--- config.mk ---
export PLATFORM = ihp-sg13g2
export DESIGN_NAME = tdc_lbus_regs
export DESIGN_NICKNAME = d
export VERILOG_FILES = /design/src/rtl/tdc_lbus_regs.sv
export SDC_FILE = /design/constraint.sdc
export NUM_CORES = 1
export LEC_CHECK = 0
export ABC_AREA = 1
export ABC_CLOCK_PERIOD_IN_PS = 5700
export BUFFER_PORTS_ARGS = -buffer_cell sg13g2_buf_2
export CAP_MARGIN = 15
export CORE_UTILIZATION = 60
export DETAILED_ROUTE_END_ITERATION = 8
export MAX_ROUTING_LAYER = Metal4
export PLACE_DENSITY = 0.88
export RECOVER_POWER = 25
export SYNTH_ARGS = -nofsm -noshare
export SYNTH_HDL_FRONTEND = slang
export SYNTH_SLANG_ARGS = --single-unit
export TNS_END_PERCENT = 1
--- constraint.sdc ---
create_clock -name Cclk -period 5.7 [get_ports Cclk]
set_clock_uncertainty 0.15 [all_clocks]
set_input_delay 0.57 -clock Cclk [delete_from_list [all_inputs] [get_ports Cclk]]
set_output_delay 0.57 -clock Cclk [all_outputs]
set_load 0.03 [all_outputs]
--- src/rtl/tdc_lbus_regs.sv ---
// tdc_lbus_regs: TDC control/status register file on the local write/read bus
// (page 0x90xx, downstream of the TRBNet-to-local-bus translator).
//
// Ports:
//   Cclk, Reset           bus clock, synchronous active-high reset
//   Address, WData        local address and write data
//   Write, Read           single-cycle access strobes
//   RData                 registered read data (held while Read is low)
//   ctrl                  NCTRL flattened 32-bit control registers
//   pulse                 one-cycle command pulses (written via 0x10)
//   status_in             TDC status word, readable at 0x20
//   evt_strobe            event counter enable (0x21)
//   bad_addr              sticky unmapped-access flag, cleared by writing 0x23
//
// Optional feature: define TDC_LBUS_WRCNT_EN to build the write counter at 0x22.
module tdc_lbus_regs #(
  parameter int unsigned NCTRL = 8,
  parameter logic [31:0] ID    = 32'h9000_0001
) (
  input  logic                  Cclk,
  input  logic                  Reset,
  input  logic [7:0]            Address,
  input  logic [31:0]           WData,
  input  logic                  Write,
  input  logic                  Read,
  output logic [31:0]           RData,
  output logic [NCTRL*32-1:0]   ctrl,
  output logic [31:0]           pulse,
  input  logic [31:0]           status_in,
  input  logic                  evt_strobe,
  output logic                  bad_addr
);

  localparam int unsigned DW = 32;
  localparam int unsigned CW = NCTRL * DW;

  localparam logic [7:0] A_PULSE  = 8'h10;
  localparam logic [7:0] A_STATUS = 8'h20;
  localparam logic [7:0] A_EVT    = 8'h21;
  localparam logic [7:0] A_WRCNT  = 8'h22;
  localparam logic [7:0] A_ERR    = 8'h23;
  localparam logic [7:0] A_ID     = 8'h3F;
  localparam logic [7:0] A_NCTRL  = 8'(NCTRL);

  logic [DW-1:0] rdata_q,   rdata_d;
  logic [CW-1:0] ctrl_q,    ctrl_d;
  logic [DW-1:0] pulse_q,   pulse_d;
  logic [DW-1:0] status_q,  status_d;
  logic [DW-1:0] evt_cnt_q, evt_cnt_d;
  logic          bad_addr_q, bad_addr_d;

  logic [DW-1:0] rsel;
  logic          mapped;
  logic          evt_clr;

`ifdef TDC_LBUS_WRCNT_EN
  logic [DW-1:0] wr_cnt_q, wr_cnt_d;
`endif

  // Read mux and address decode
  always_comb begin
    rsel   = 32'hDEAD_BEEF;
    mapped = 1'b1;
    if (Address < A_NCTRL) begin
      for (int unsigned k = 0; k < NCTRL; k++) begin
        if (Address == 8'(k)) rsel = ctrl_q[DW*k +: DW];
      end
    end else begin
      case (Address)
        A_PULSE:  rsel = '0;
        A_STATUS: rsel = status_q;
        A_EVT:    rsel = evt_cnt_q;
`ifdef TDC_LBUS_WRCNT_EN
        A_WRCNT:  rsel = wr_cnt_q;
`endif
        A_ERR:    rsel = {31'b0, bad_addr_q};
        A_ID:     rsel = ID;
        default:  mapped = 1'b0;
      endcase
    end
  end

  // Next-state for all registers
  always_comb begin
    rdata_d    = Read ? rsel : rdata_q;
    ctrl_d     = ctrl_q;
    pulse_d    = '0;
    status_d   = status_in;
    bad_addr_d = bad_addr_q;

    for (int unsigned k = 0; k < NCTRL; k++) begin
      if (Write && Address == 8'(k)) ctrl_d[DW*k +: DW] = WData;
    end

    if (Write && Address == A_PULSE) pulse_d = WData;

    // Clear beats increment; the pulse-driven clear acts while pulse[0] is high
    evt_clr = (Write && Address == A_EVT) || pulse_q[0];
    if (evt_clr)
      evt_cnt_d = '0;
    else if (evt_strobe && evt_cnt_q != '1)
      evt_cnt_d = evt_cnt_q + DW'(1);
    else
      evt_cnt_d = evt_cnt_q;

    if (Write && Address == A_ERR)
      bad_addr_d = 1'b0;
    else if ((Read || Write) && !mapped)
      bad_addr_d = 1'b1;
  end

  always_ff @(posedge Cclk) begin
    if (Reset) begin
      rdata_q    <= '0;
      ctrl_q     <= '0;
      pulse_q    <= '0;
      status_q   <= '0;
      evt_cnt_q  <= '0;
      bad_addr_q <= 1'b0;
    end else begin
      rdata_q    <= rdata_d;
      ctrl_q     <= ctrl_d;
      pulse_q    <= pulse_d;
      status_q   <= status_d;
      evt_cnt_q  <= evt_cnt_d;
      bad_addr_q <= bad_addr_d;
    end
  end

`ifdef TDC_LBUS_WRCNT_EN
  // Counts every write; a write to its own address zeroes it instead
  always_comb begin
    wr_cnt_d = wr_cnt_q;
    if (Write) wr_cnt_d = (Address == A_WRCNT) ? '0 : wr_cnt_q + DW'(1);
  end

  always_ff @(posedge Cclk) begin
    if (Reset) wr_cnt_q <= '0;
    else       wr_cnt_q <= wr_cnt_d;
  end
`endif

  assign RData    = rdata_q;
  assign ctrl     = ctrl_q;
  assign pulse    = pulse_q;
  assign bad_addr = bad_addr_q;

endmodule

Word level (Yosys, flattened, before mapping)

Index checks and enable logic that the tools add are counted.

Register bits: 385
Output and inout bits: 321
Logic and storage cells: 62

$add $sub $neg: 1
Magnitude comparators: 1
Eq/ne operators: 13
Mux-type cells: 12
Bitwise gates (word level): 1
Reductions and logical operators: 21

Operators with widths:

| kind                    | count |
|---|---|
| $mux W32                | 9 |
| $pmux W32 S5            | 1 |
| $add A32 B1 Y32 const B | 1 |
| $eq A8 B3 Y1 const B    | 4 |
| $eq A8 B6 Y1 const B    | 4 |
| $ne A32 B32 Y1 const B  | 1 |
| $eq A8 B2 Y1 const B    | 2 |
| $logic_and A1 B1 Y1     | 13 |
| $eq A8 B1 Y1 const B    | 1 |
| $eq A8 B5 Y1 const B    | 1 |
| $logic_not A8 Y1        | 1 |
| $lt A8 B4 Y1 const B    | 1 |
| $reduce_or A2 Y1        | 3 |
| $reduce_or A5 Y1        | 1 |
| $logic_or A1 B1 Y1      | 2 |
| $mux W1                 | 2 |
| $logic_not A1 Y1        | 1 |
| $not A1 Y1              | 1 |

Logic depth before layout (Yosys ltp)

Gate-level depths: netlist of run 1.

Depth in word-level cells: 10
Mapped depth: 13

Worst setup path before layout of run 1

No wires, ideal clock.

Kind: input to register
Start: in Address[5]
End: reg rdata_q[29], in the netlist RData[29]
Library setup time: 0.121 ns
Arrival time: 1.719 ns
Required time: 5.429 ns
Path slack: 3.710 ns
Stages: 13
Buffers on the path: 2
Cell sequence: nor3_1 > nand2_1 > nor2_1 > inv_1 > nor2_1 > inv_1 > nor2_1 > buf_1 > buf_2 > a22oi_1 > o21ai_1 > nor3_1 > nor2_1

Longest elaborated chain between the ends: 10
Elaborated cells on any way between the ends: 24
Those cells by class: order compare: 1; eq/ne: 12; mux: 10; reduce/logical: 1

RTL lines:

| element                | RTL line | RTL |
|---|---|---|
| start: declaration     | 22       | `input logic [7:0] Address,` |
| $logic_not A8 Y1       | 66       | `if (Address == 8'(k)) rsel = ctrl_q[DW*k +: DW];` |
| $mux W32 (8 in a row)  | 66       |  |
| $mux W32 (*)           | 64       | `if (Address < A_NCTRL) begin` |
| end signal: assignment | 121      | `rdata_q <= rdata_d;` |
| end: declaration       | 45       | `logic [DW-1:0] rdata_q, rdata_d;` |

Mark *: on every way between the ends. The rest lies on a longest branch, timed or not.
A chain may end at the register's enable or synchronous reset.

Worst setup path after layout of run 1

Start: in Address[5]
End: reg ctrl_q[242], in the netlist ctrl[242]

Longest elaborated chain between the ends: 2

RTL lines:

| element                | RTL line | RTL |
|---|---|---|
| $eq A8 B3 Y1           | 92       | `if (Write && Address == 8'(k)) ctrl_d[DW*k +: DW] = WData;` |
| $logic_and A1 B1 Y1    | 92       |  |
| end signal: assignment | 122      | `ctrl_q <= ctrl_d;` |
| end: declaration       | 46       | `logic [CW-1:0] ctrl_q, ctrl_d;` |

No other way between the ends.

==> results.json, run 1 <==
{
  "initial_core_util_pct": 61.0,
  "required_ns": 5.76,
  "slew_violations": 0,
  "p_sw_uw": 996,
  "synth.distinct_cells": 31,
  "grtUsageTotal_pct": 23.1,
  "gp_congestion": 0.746,
  "layout-drive-gt1-share_pct": 11.1,
  "dr_total_vias": 18500,
  "htree_num_levels": 3,
  "pwr-share-clk_pct": 37.6,
  "min_from": "ctrl[157]",
  "swShare_pct": 15.8,
  "wl_per_cell_um": 32.1,
  "final_antenna_net_count": 0,
  "cts_buffer_depth": 3,
  "cp_common_cell": "buf_1",
  "hold_path.class": "flip-flop to flip-flop",
  "critPathTopFamily": "buffers and inverters",
  "worst_slew_pin_slew_ns": 0.501,
  "grt_max_degree": 9,
  "taps": 0,
  "synth_warnings": 1,
  "coreArea_mm2": 0.0537,
  "maxCapViolCount": 0,
  "die_h_um": 269,
  "p_leak_nw": 1010,
  "synthFlopType": "dfrbpq_1",
  "powerDensity_mw_per_mm2": 151,
  "holdWs_ns": 0.151,
  "cts_hold_buffers": 0,
  "rsz0062_at_grt": "false",
  "seqPwrFrac_pct": 58.7,
  "root_buffer": "buf_8",
  "cts_setup_buffers": 0,
  "antenna_cells": 0,
  "rr_startpoint": "evt_cnt_q[0]",
  "maxSlewHeadroom_pct": 80.0,
  "worstPathMaxFanout": 8,
  "antenna_found_initial": 0,
  "setup_viol": 0,
  "synthesis.area_mm2": 0.0327,
  "dieArea_mm2": 0.0721,
  "drv_fanout": 0,
  "drt_wl_total_um": 94800,
  "critical_path.startpoint": "Address[5]",
  "crit_arrival_ns": 3.10,
  "fin_total_pwr_mw": 6.31,
  "finalHoldViolCount": 0,
  "p_int_mw": 5.32,
  "cts-buffers-inserted": 58,
  "end_kind": "flip-flop",
  "nets": 3022,
  "drt_first_iter_violations": 1942,
  "ys_seq_area_share_pct": 57.6,
  "crit_slowest_cell": "nand2_1",
  "overflow": 0,
  "fin_crit_sh_pct": 53.3,
  "outcome": "finished, final reports clean",
  "critical_path_class": "input port to flip-flop",
  "max_freq_mhz": 329,
  "syn_inst": 2049,
  "fin_ws_ns": 2.66,
  "drtPass1Iterations": 5,
  "cts_tree": "built",
  "grt_pass1_wl_um": 137000,
  "grt_pass1_vias": 17300,
  "clock_sinks": 385,
  "clk_pin_slew_worst_paths_ns": 0.03,
  "final.fill_count": 2237,
  "start_kind": "input port",
  "clock_latency_ns": 0.34,
  "slowest_delay_ns": 0.25,
  "cts_resized": 0,
  "routed_via_density": 6.25,
  "die_x_um": 269,
  "fin_crit_ns": 3.04,
  "ys_ff_latch": 385,
  "post-place-ws_ns": 2.48,
  "num_io_pins": 398,
  "syn_area_per_cell_um2": 16.0,
  "crit_chain": "buf_1 -> nor3_1 -> nand2_1 -> nor2_1 -> inv_1 -> nor2_1 -> nand2_1 -> inv_2 -> nand2_1 -> buf_1 -> buf_1 -> buf_1 -> buf_1 -> buf_1 -> o21ai_1 -> a21oi_1",
  "p_comb_share_pct": 3.7,
  "route.detailed.drc": 0,
  "crit_buf_inv": 8,
  "port_buffers": 397,
  "fin_tns_setup_ns": 0,
  "fp-row-count": 61,
  "area_growth_pct": 28.0,
  "max-vdd-ir-drop_v": 0.00436,
  "hpwl_um": 76000
}
per-stage QoR:
| stage | util (%) | area [µm²] | instances |
|---|---|---|---|
| floorplan | - | 35500 | 2433 |
| global placement | 73.3 | 39300 | 2885 |
| detailed placement | 73.3 | 39300 | 2885 |
| CTS | 78.5 | 42100 | 2952 |
| global route | 78.0 | 41900 | 2952 |
| finish | 78.0 | 41900 | 2952 |
worst paths after layout:
path                        end  slack [ns]  cells after the start
setup / recovery      ctrl[242]        2.66                     16
hold reg to reg       ctrl[157]        0.15                      2
hold / removal        ctrl[157]        0.15                      2
setup reg to reg  evt_cnt_q[11]        2.90                     12
layer usage:
| metal | track usage [%] | wire [µm] |
|---|---|---|
| Metal2 | 42.6 | 44200 |
| Metal3 | 23.7 | 38700 |
| Metal4 | 2.76 | 11900 |
| Metal5 | - | 0 |
cell families after synthesis:
family          count (synthesis)  synth area share, %
flops                         385                 57.6
compound gates                745                 21.5
simple gates                  420                 10.9
xor+xnor                        3                0.133
other cells                     1               0.0222
buf+inv                       495                 9.73
cells in the mapped netlist (9+ instances only):
| cell | n | share of area (%) |
|---|---|---|
| a21oi_1 | 337 | 9.3 |
| a221oi_1 | 26 | 1.2 |
| a22oi_1 | 78 | 2.6 |
| buf_1 | 144 | 3.2 |
| buf_2 | 23 | 0.64 |
| dfrbpq_1 | 385 | 58 |
| inv_1 | 315 | 5.2 |
| nand2_1 | 157 | 3.5 |
| nand3_1 | 53 | 1.5 |
| nand3b_1 | 9 | 0.35 |
| nand4_1 | 29 | 0.96 |
| nor2_1 | 61 | 1.4 |
| nor2b_1 | 74 | 2.1 |
| nor3_1 | 15 | 0.42 |
| o21ai_1 | 303 | 8.4 |
cell usage in the layout (no fill, tap or decap), types with 15 or more instances in the layout:
cell	instances
o21ai_1	303
nor3_1	15
inv_1	316
nand2_1	157
nand4_1	29
nor2b_1	74
a22oi_1	78
a221oi_1	26
buf_16	57
buf_2	249
tiehi	385
dfrbpq_1	385
a21oi_1	337
nor2_1	61
nand3_1	53
buf_1	380
area by class of cell:
class / instances / area (µm²) / share of cell area, %
clock buffer: 66 / 2800 / 6.68
tie: 385 / 2790 / 6.67
timing repair buffer: 629 / 5020 / 12.0
inverter: 318 / 1740 / 4.15
sequential: 385 / 18900 / 45.0
clock inverter: 1 / 5.44 / 0.0130
multi-input combinational: 1168 / 10700 / 25.5
power by group through the flow:
stage | Clock (mW) | Sequential (mW) | Combinational [mW]
floorplan | 0 | 3.75 | 0.123
global placement | 0 | 3.74 | 0.211
detailed placement | 0 | 3.74 | 0.217
CTS | 2.36 | 3.71 | 0.220
global route | 2.45 | 3.71 | 0.251
finish | 2.37 | 3.71 | 0.231
flip-flops by register name, indices dropped and copies added, names as in the netlist:
name	cells
bad_addr	1
status_q	32
evt_cnt_q	32
RData	32
ctrl	256
pulse	32
worst reg2reg max path, stage by stage, from the launching register on:
cell and delay [ns]:
dfrbpq_1 0.26, nand3_1 0.20, nor3_2 0.16, nand4_1 0.20, nor3_2 0.14, nand4_1 0.20, nor3_2 0.23, nand4_1 0.49
buf_1 0.23, buf_1 0.19, nand3_1 0.10, nand2_1 0.06, nor2_1 0.06
No activity file was read; power rests on OpenSTA's default activity.
==> run 2: changes to the inputs <==
ABC_AREA = 0   (was 1)
ABC_CLOCK_PERIOD_IN_PS = 2500   (was 5700)
CORE_UTILIZATION = 51   (was 60)
PLACE_DENSITY = 0.79   (was 0.88)
clock period = 2.5 ns   (was 5.7 ns; I/O delays follow)
==> run 2 against run 1 <==
Net effect: synthesized cell count rose by 6.9%; sequential share of layout area fell by 2.8 points; final area rose by 6.7%; clock power rose by 130%; register-to-register slack got worse by 2.2 ns; area after synthesis rose by 8.2%; critical path depth fell by 6; final cell count rose by 5.4%; highest routed layer unchanged.
==> results.json, run 2 <==
{
  "area_growth_pct": 26.2,
  "wl_per_cell_um": 35.1,
  "critPathTopFamily": "buffers and inverters",
  "layout_commonest_cell": "nand2_1",
  "coreArea_mm2": 0.0686,
  "final_area_mm2": 0.0447,
  "drv_fanout": 0,
  "layout-drive-gt1-share_pct": 11.7,
  "gp_congestion": 0.736,
  "cts_tree": "built",
  "max-vdd-ir-drop_v": 0.00958,
  "fin_crit_ns": 1.93,
  "antenna_cells": 0,
  "fin_ws_ns": 0.567,
  "worst_slew_pin_slew_ns": 0.582,
  "rr_startpoint": "evt_cnt_q[3]",
  "slew_violations": 0,
  "cts-buffers-inserted": 58,
  "swShare_pct": 16.4,
  "clk_pin_slew_worst_paths_ns": 0.03,
  "initial_core_util_pct": 51.6,
  "p_comb_share_pct": 4.5,
  "cp_common_cell": "buf_1",
  "post-place-ws_ns": 0.285,
  "final.fill_count": 3451,
  "multi_input_area_mm2": 0.0134,
  "cts_resized": 0,
  "hpwl_um": 87900,
  "final_antenna_net_count": 0,
  "p_int_mw": 12.2,
  "port_buffers": 397,
  "final_util_pct": 65.1,
  "start_kind": "input port",
  "routed_via_density": 6.19,
  "taps": 0,
  "root_buffer": "buf_8",
  "netlist_top_cells_area": "dfrbpq_1 (53%), nand2_1 (12%), a21oi_1 (7.7%)",
  "hold_path_depth": 4,
  "nets": 3182,
  "hold_path.class": "input port to flip-flop",
  "synth_warnings": 1,
  "outcome": "finished, final reports clean",
  "rsz0062_at_grt": "false",
  "p_sw_mw": 2.39,
  "final_cell_mix": "nand2_1 (573), buf_1 (387), dfrbpq_1 (385), tiehi (385), a21oi_1 (302)",
  "worstReg2RegEnd": "evt_cnt_q[20]",
  "synth.distinct_cells": 34,
  "overflow": 0,
  "clock_sinks": 385,
  "instances_no_fill": 3112,
  "die_h_um": 298,
  "dr_total_vias": 19300,
  "fin_tns_setup_ns": 0,
  "crit_arrival_ns": 1.99,
  "finalHoldViolCount": 0,
  "fin_total_pwr_mw": 14.6,
  "slowest_delay_ns": 0.27,
  "drt_wl_total_um": 109000,
  "crit_slowest_cell": "and2_1",
  "grtUsageTotal_pct": 21.5,
  "fin_crit_sh_pct": 77.3,
  "seq_area_mm2": 0.0189,
  "synth_top_area_share_pct": 53.3,
  "cts_buffer_depth": 3,
  "min_from": "evt_strobe",
  "p_leak_nw": 1740,
  "yosys.area.top_type": "dfrbpq_1",
  "yosysMostFrequentCell": "nand2_1",
  "required_ns": 2.56,
  "syn_area_per_cell_um2": 16.2,
  "synthFlopType": "dfrbpq_1",
  "crit_buf_inv": 5,
  "crit_chain": "buf_2 -> buf_1 -> buf_1 -> nand2_2 -> nor3_2 -> and2_1 -> buf_8 -> buf_1 -> nand2_1 -> a21oi_1",
  "r2r_slack_ns": 0.68,
  "maxSlewHeadroom_pct": 76.8,
  "critical_path_class": "input port to flip-flop",
  "fp-row-count": 69,
  "syn_inst": 2190,
  "holdPathEnd": "evt_cnt_q[25]",
  "num_io_pins": 398,
  "largest_reg_flops": 256,
  "dp_cells": 2981,
  "route.detailed.drc": 0,
  "maxCapViolCount": 0,
  "htree_num_levels": 3,
  "synthesis.area_mm2": 0.0354,
  "ys_ff_latch": 385,
  "grt_pass1_vias": 18500,
  "grt_max_degree": 9,
  "drt_first_iter_violations": 2208,
  "ys_seq_area_share_pct": 53.3,
  "grt_pass1_wl_um": 155000,
  "seqPwrFrac_pct": 58.0,
  "end_kind": "flip-flop",
  "die_x_um": 298,
  "pwr-share-clk_pct": 37.5,
  "powerDensity_mw_per_mm2": 326,
  "reg2regPathDepth": 7,
  "max_freq_mhz": 517,
  "setup_viol": 0,
  "clock_latency_ns": 0.36,
  "synth_commonest_cells": "nand2_1 (573), dfrbpq_1 (385), a21oi_1 (302), buf_1 (104), o21ai_1 (91)",
  "holdWs_ns": 0.0640,
  "postPlaceCellArea_mm2": 0.0411,
  "worstPathMaxFanout": 8,
  "drtPass1Iterations": 5,
  "dieArea_mm2": 0.0891,
  "antenna_found_initial": 0
}
-- run 2: cell count changes after synthesis, sizes merged, moves of 22 or more --
cell	before	now
nand2b	3	48
and2	1	46
o21ai	303	91
buf	177	258
inv	318	60
a21oi	337	303
nand2	159	582
a22oi	78	56
mux2	0	39
nor2b	76	45
-- run 2: area by class of cell --
type,count,share of cell area (%)
clock buffers,66,6.26
clock inverters,1,0.0122
repair buffers,729,14.4
inverters,60,0.731
flip-flops and latches,385,42.2
tie cells,385,6.25
multi-input cells,1486,30.1
-- run 2: worst register-to-register path, delay by kind of cell (launching register included) --
family	cells	stage delay (ns)
XOR/XNOR	1	0.15
AND/OR/NAND/NOR	5	0.97
flip-flops	1	0.25
buffers and inverters	1	0.19
-- run 2: cells by family after synthesis --
logic type,count (synthesis),synth area share (%)
flip-flops,385,53.3
AND/OR/NAND/NOR,919,21.1
XOR/XNOR,23,0.943
AO/OA/AOI/OAI,505,14.0
multiplexers,39,2.00
buffers and inverters,318,8.71
other,1,0.0205
-- run 2: worst max-delay path by stage --
stage,cells past startpoint,to,start
CTS,9,ctrl[251],Address[5]
global placement,9,ctrl[248],Address[5]
detailed placement,9,ctrl[249],Address[5]
floorplan,10,ctrl[65],Address[3]
finish,10,ctrl[251],Address[2]
global route,10,ctrl[249],Address[2]
-- run 2: power by group through the flow --
stage | sequential, mW | clock (mW) | combinational (mW)
finish | 8.44 | 5.47 | 0.658
global route | 8.44 | 5.66 | 0.709
CTS | 8.44 | 5.43 | 0.638
detailed placement | 8.51 | 0 | 0.572
global placement | 8.51 | 0 | 0.563
floorplan | 8.54 | 0 | 0.331
-- run 2: timing repair --
item / in CTS / in global routing
hold endpoints to repair: 67 / 0
endpoints found under the setup margin: 0 / 0
hold buffers: 64 / 0
setup buffers: 0 / 0
-- run 2: routing by layer --
metal   wire length, µm  vias to the layer above  global-route usage [%]
Metal1                -                     9016                       -
Metal2            49800                     8985                    37.0
Metal3            48700                     1265                    24.7
Metal4            10700                        0                    1.85
Metal5                0                        -                       -
==> run 3: changes to the inputs <==
ABC_CLOCK_PERIOD_IN_PS = 1800   (was 2500)
CORE_UTILIZATION = 56   (was 51)
PLACE_DENSITY = 0.82   (was 0.79)
clock period = 1.8 ns   (was 2.5 ns; I/O delays follow)
==> run 3 against run 2 <==
Net effect: combinational power increased by 46%; hold slack improved by 0.049 ns; clock-buffer cell count unchanged; final cell count increased by 1.3%; global-route usage increased by 2.1 points; critical path depth decreased by 3; sequential share of layout area decreased by 0.60 points; clock power increased by 39%; register-to-register slack got worse by 0.58 ns; critical path type is now flip-flop to flip-flop; largest power group unchanged; highest routed layer unchanged.
==> results.json, run 3 (synthesis gave the netlist of run 2 again) <==
{
  "grtUsageTotal_pct": 23.6,
  "rsz0062_at_grt": "false",
  "wl_metal2_um": 49100,
  "final_antenna_net_count": 0,
  "drt_first_iter_violations": 1917,
  "clock_latency_ns": 0.35,
  "overflow": 0,
  "cts_setup_buffers": 0,
  "area_growth_pct": 28.0,
  "antenna_cells": 0,
  "max_freq_mhz": 587,
  "fin_crit_ns": 1.70,
  "rr_startpoint": "evt_cnt_q[2]",
  "cts_tree": "built",
  "nets": 3222,
  "initial_core_util_pct": 56.5,
  "hpwl_um": 87100,
  "cts-buffers-inserted": 58,
  "required_ns": 1.87,
  "clock_sinks": 385,
  "reg2regPathDepth": 7,
  "hold_path.class": "input port to flip-flop",
  "maxCapViolCount": 0,
  "r2r_slack_ns": 0.1,
  "root_buffer": "buf_8",
  "port_buffers": 397,
  "fin_crit_sh_pct": 94.7,
  "die_h_um": 286,
  "seqPwrFrac_pct": 57.8,
  "crit_arrival_ns": 1.77,
  "dieArea_mm2": 0.0820,
  "htree_num_levels": 3,
  "critical_path_class": "flip-flop to flip-flop",
  "final_cell_mix": "nand2_1 (573), buf_1 (397), dfrbpq_1 (385), tiehi (385), a21oi_1 (302)",
  "clk_pin_slew_worst_paths_ns": 0.03,
  "outcome": "finished, final reports clean",
  "die_x_um": 286,
  "dp_cells": 3018,
  "dr_total_vias": 19900,
  "grt_pass1_wl_um": 157000,
  "final_area_mm2": 0.0453,
  "drtPass1Iterations": 5,
  "pwr-share-clk_pct": 37.4,
  "start_kind": "flip-flop",
  "p_leak_nw": 1370,
  "largest_reg_flops": 256,
  "coreArea_mm2": 0.0626,
  "max-vdd-ir-drop_v": 0.0135,
  "cts_resized": 0,
  "cts_buffer_depth": 3,
  "hold_path_depth": 5,
  "holdPathEnd": "RData[0]",
  "worstReg2RegEnd": "evt_cnt_q[30]",
  "layout_commonest_cell": "nand2_1",
  "grt_pass1_vias": 19000,
  "instances_no_fill": 3152,
  "cts_hold_buffers": 67,
  "worst_slew_pin_slew_ns": 0.497,
  "num_io_pins": 398,
  "p_sw_mw": 3.34,
  "seq_area_mm2": 0.0189,
  "layout-drive-gt1-share_pct": 12.4,
  "finalHoldViolCount": 0,
  "multi_input_area_mm2": 0.0134,
  "maxSlewHeadroom_pct": 80.2,
  "grt_max_degree": 9,
  "fp-row-count": 66,
  "drv_fanout": 0,
  "min_from": "Address[7]",
  "p_int_mw": 16.9,
  "fin_tns_setup_ns": 0,
  "taps": 0,
  "gp_congestion": 0.761,
  "postPlaceCellArea_mm2": 0.0417,
  "route.detailed.drc": 0,
  "wl_per_cell_um": 35.0,
  "worstPathMaxFanout": 7,
  "route.metal3.wl_um": 48200,
  "swShare_pct": 16.4,
  "wl_metal4_um": 13100,
  "slew_violations": 0,
  "setup_viol": 0,
  "routed_via_density": 6.30,
  "antenna_found_initial": 0,
  "end_kind": "flip-flop",
  "p_comb_share_pct": 4.7,
  "drt_wl_total_um": 110000,
  "final.fill_count": 2837,
  "powerDensity_mw_per_mm2": 448
}
run 3: how the worst max path moves through the flow:
| stage | startpoint | end | slack [ns] | cells after the start |
|---|---|---|---|---|
| floorplan | Address[3] | ctrl[65] | 0.32 | 10 |
| global placement | Address[0] | RData[16] | -0.07 | 8 |
| detailed placement | Address[0] | RData[16] | -0.12 | 8 |
| CTS | evt_cnt_q[1] | evt_cnt_q[31] | 0.12 | 7 |
| global route | evt_cnt_q[0] | evt_cnt_q[31] | 0.01 | 7 |
| finish | evt_cnt_q[2] | evt_cnt_q[30] | 0.1 | 7 |
run 3: worst max-delay path: stages, from the launching register on:
cell,delay [ns]
dfrbpq_1,0.25
nand4_1,0.19
nor3_2,0.24
buf_1,0.15
and4_1,0.26
and3_1,0.18
nor2_1,0.04
nor3_1,0.10
run 3: metal layers:
metal,up-vias,share of wire [%],track usage (%)
Metal5,-,0,-
Metal4,0,12,3.20
Metal3,1472,44,26.5
Metal2,9308,44,40.3
Metal1,9092,-,-
run 3: per-stage QoR:
step / utilization [%] / worst slack [ns] / hold WS (ns) / power, mW
after global placement: 66.6 / -0.0710 / 0.125 / 12.6
final: 72.4 / 0.0954 / 0.113 / 20.3
after detailed placement: 66.6 / -0.118 / 0.135 / 12.6
after floorplan: - / 0.321 / 0.120 / 12.3
after global routing: 72.4 / 0.0113 / 0.112 / 20.6
after CTS: 72.8 / 0.124 / 0.0787 / 20.2
run 3: final cells by class:
| class | count | area share [%] |
|---|---|---|
| Clock buffer | 66 | 6.17 |
| Clock inverter | 1 | 0.0120 |
| Inverter | 60 | 0.721 |
| Multi-Input combinational cell | 1486 | 29.7 |
| Sequential cell | 385 | 41.6 |
| Tie cell | 385 | 6.17 |
| Timing Repair Buffer | 769 | 15.6 |
run 3: power by group through the flow:
stage | logic, mW | clock network, mW | registers, mW
2_1_floorplan | 0.460 | 0 | 11.9
3_3_place_gp | 0.802 | 0 | 11.8
3_5_place_dp | 0.818 | 0 | 11.8
4_1_cts | 0.916 | 7.52 | 11.7
5_1_grt | 1.02 | 7.84 | 11.7
6_report | 0.959 | 7.59 | 11.7
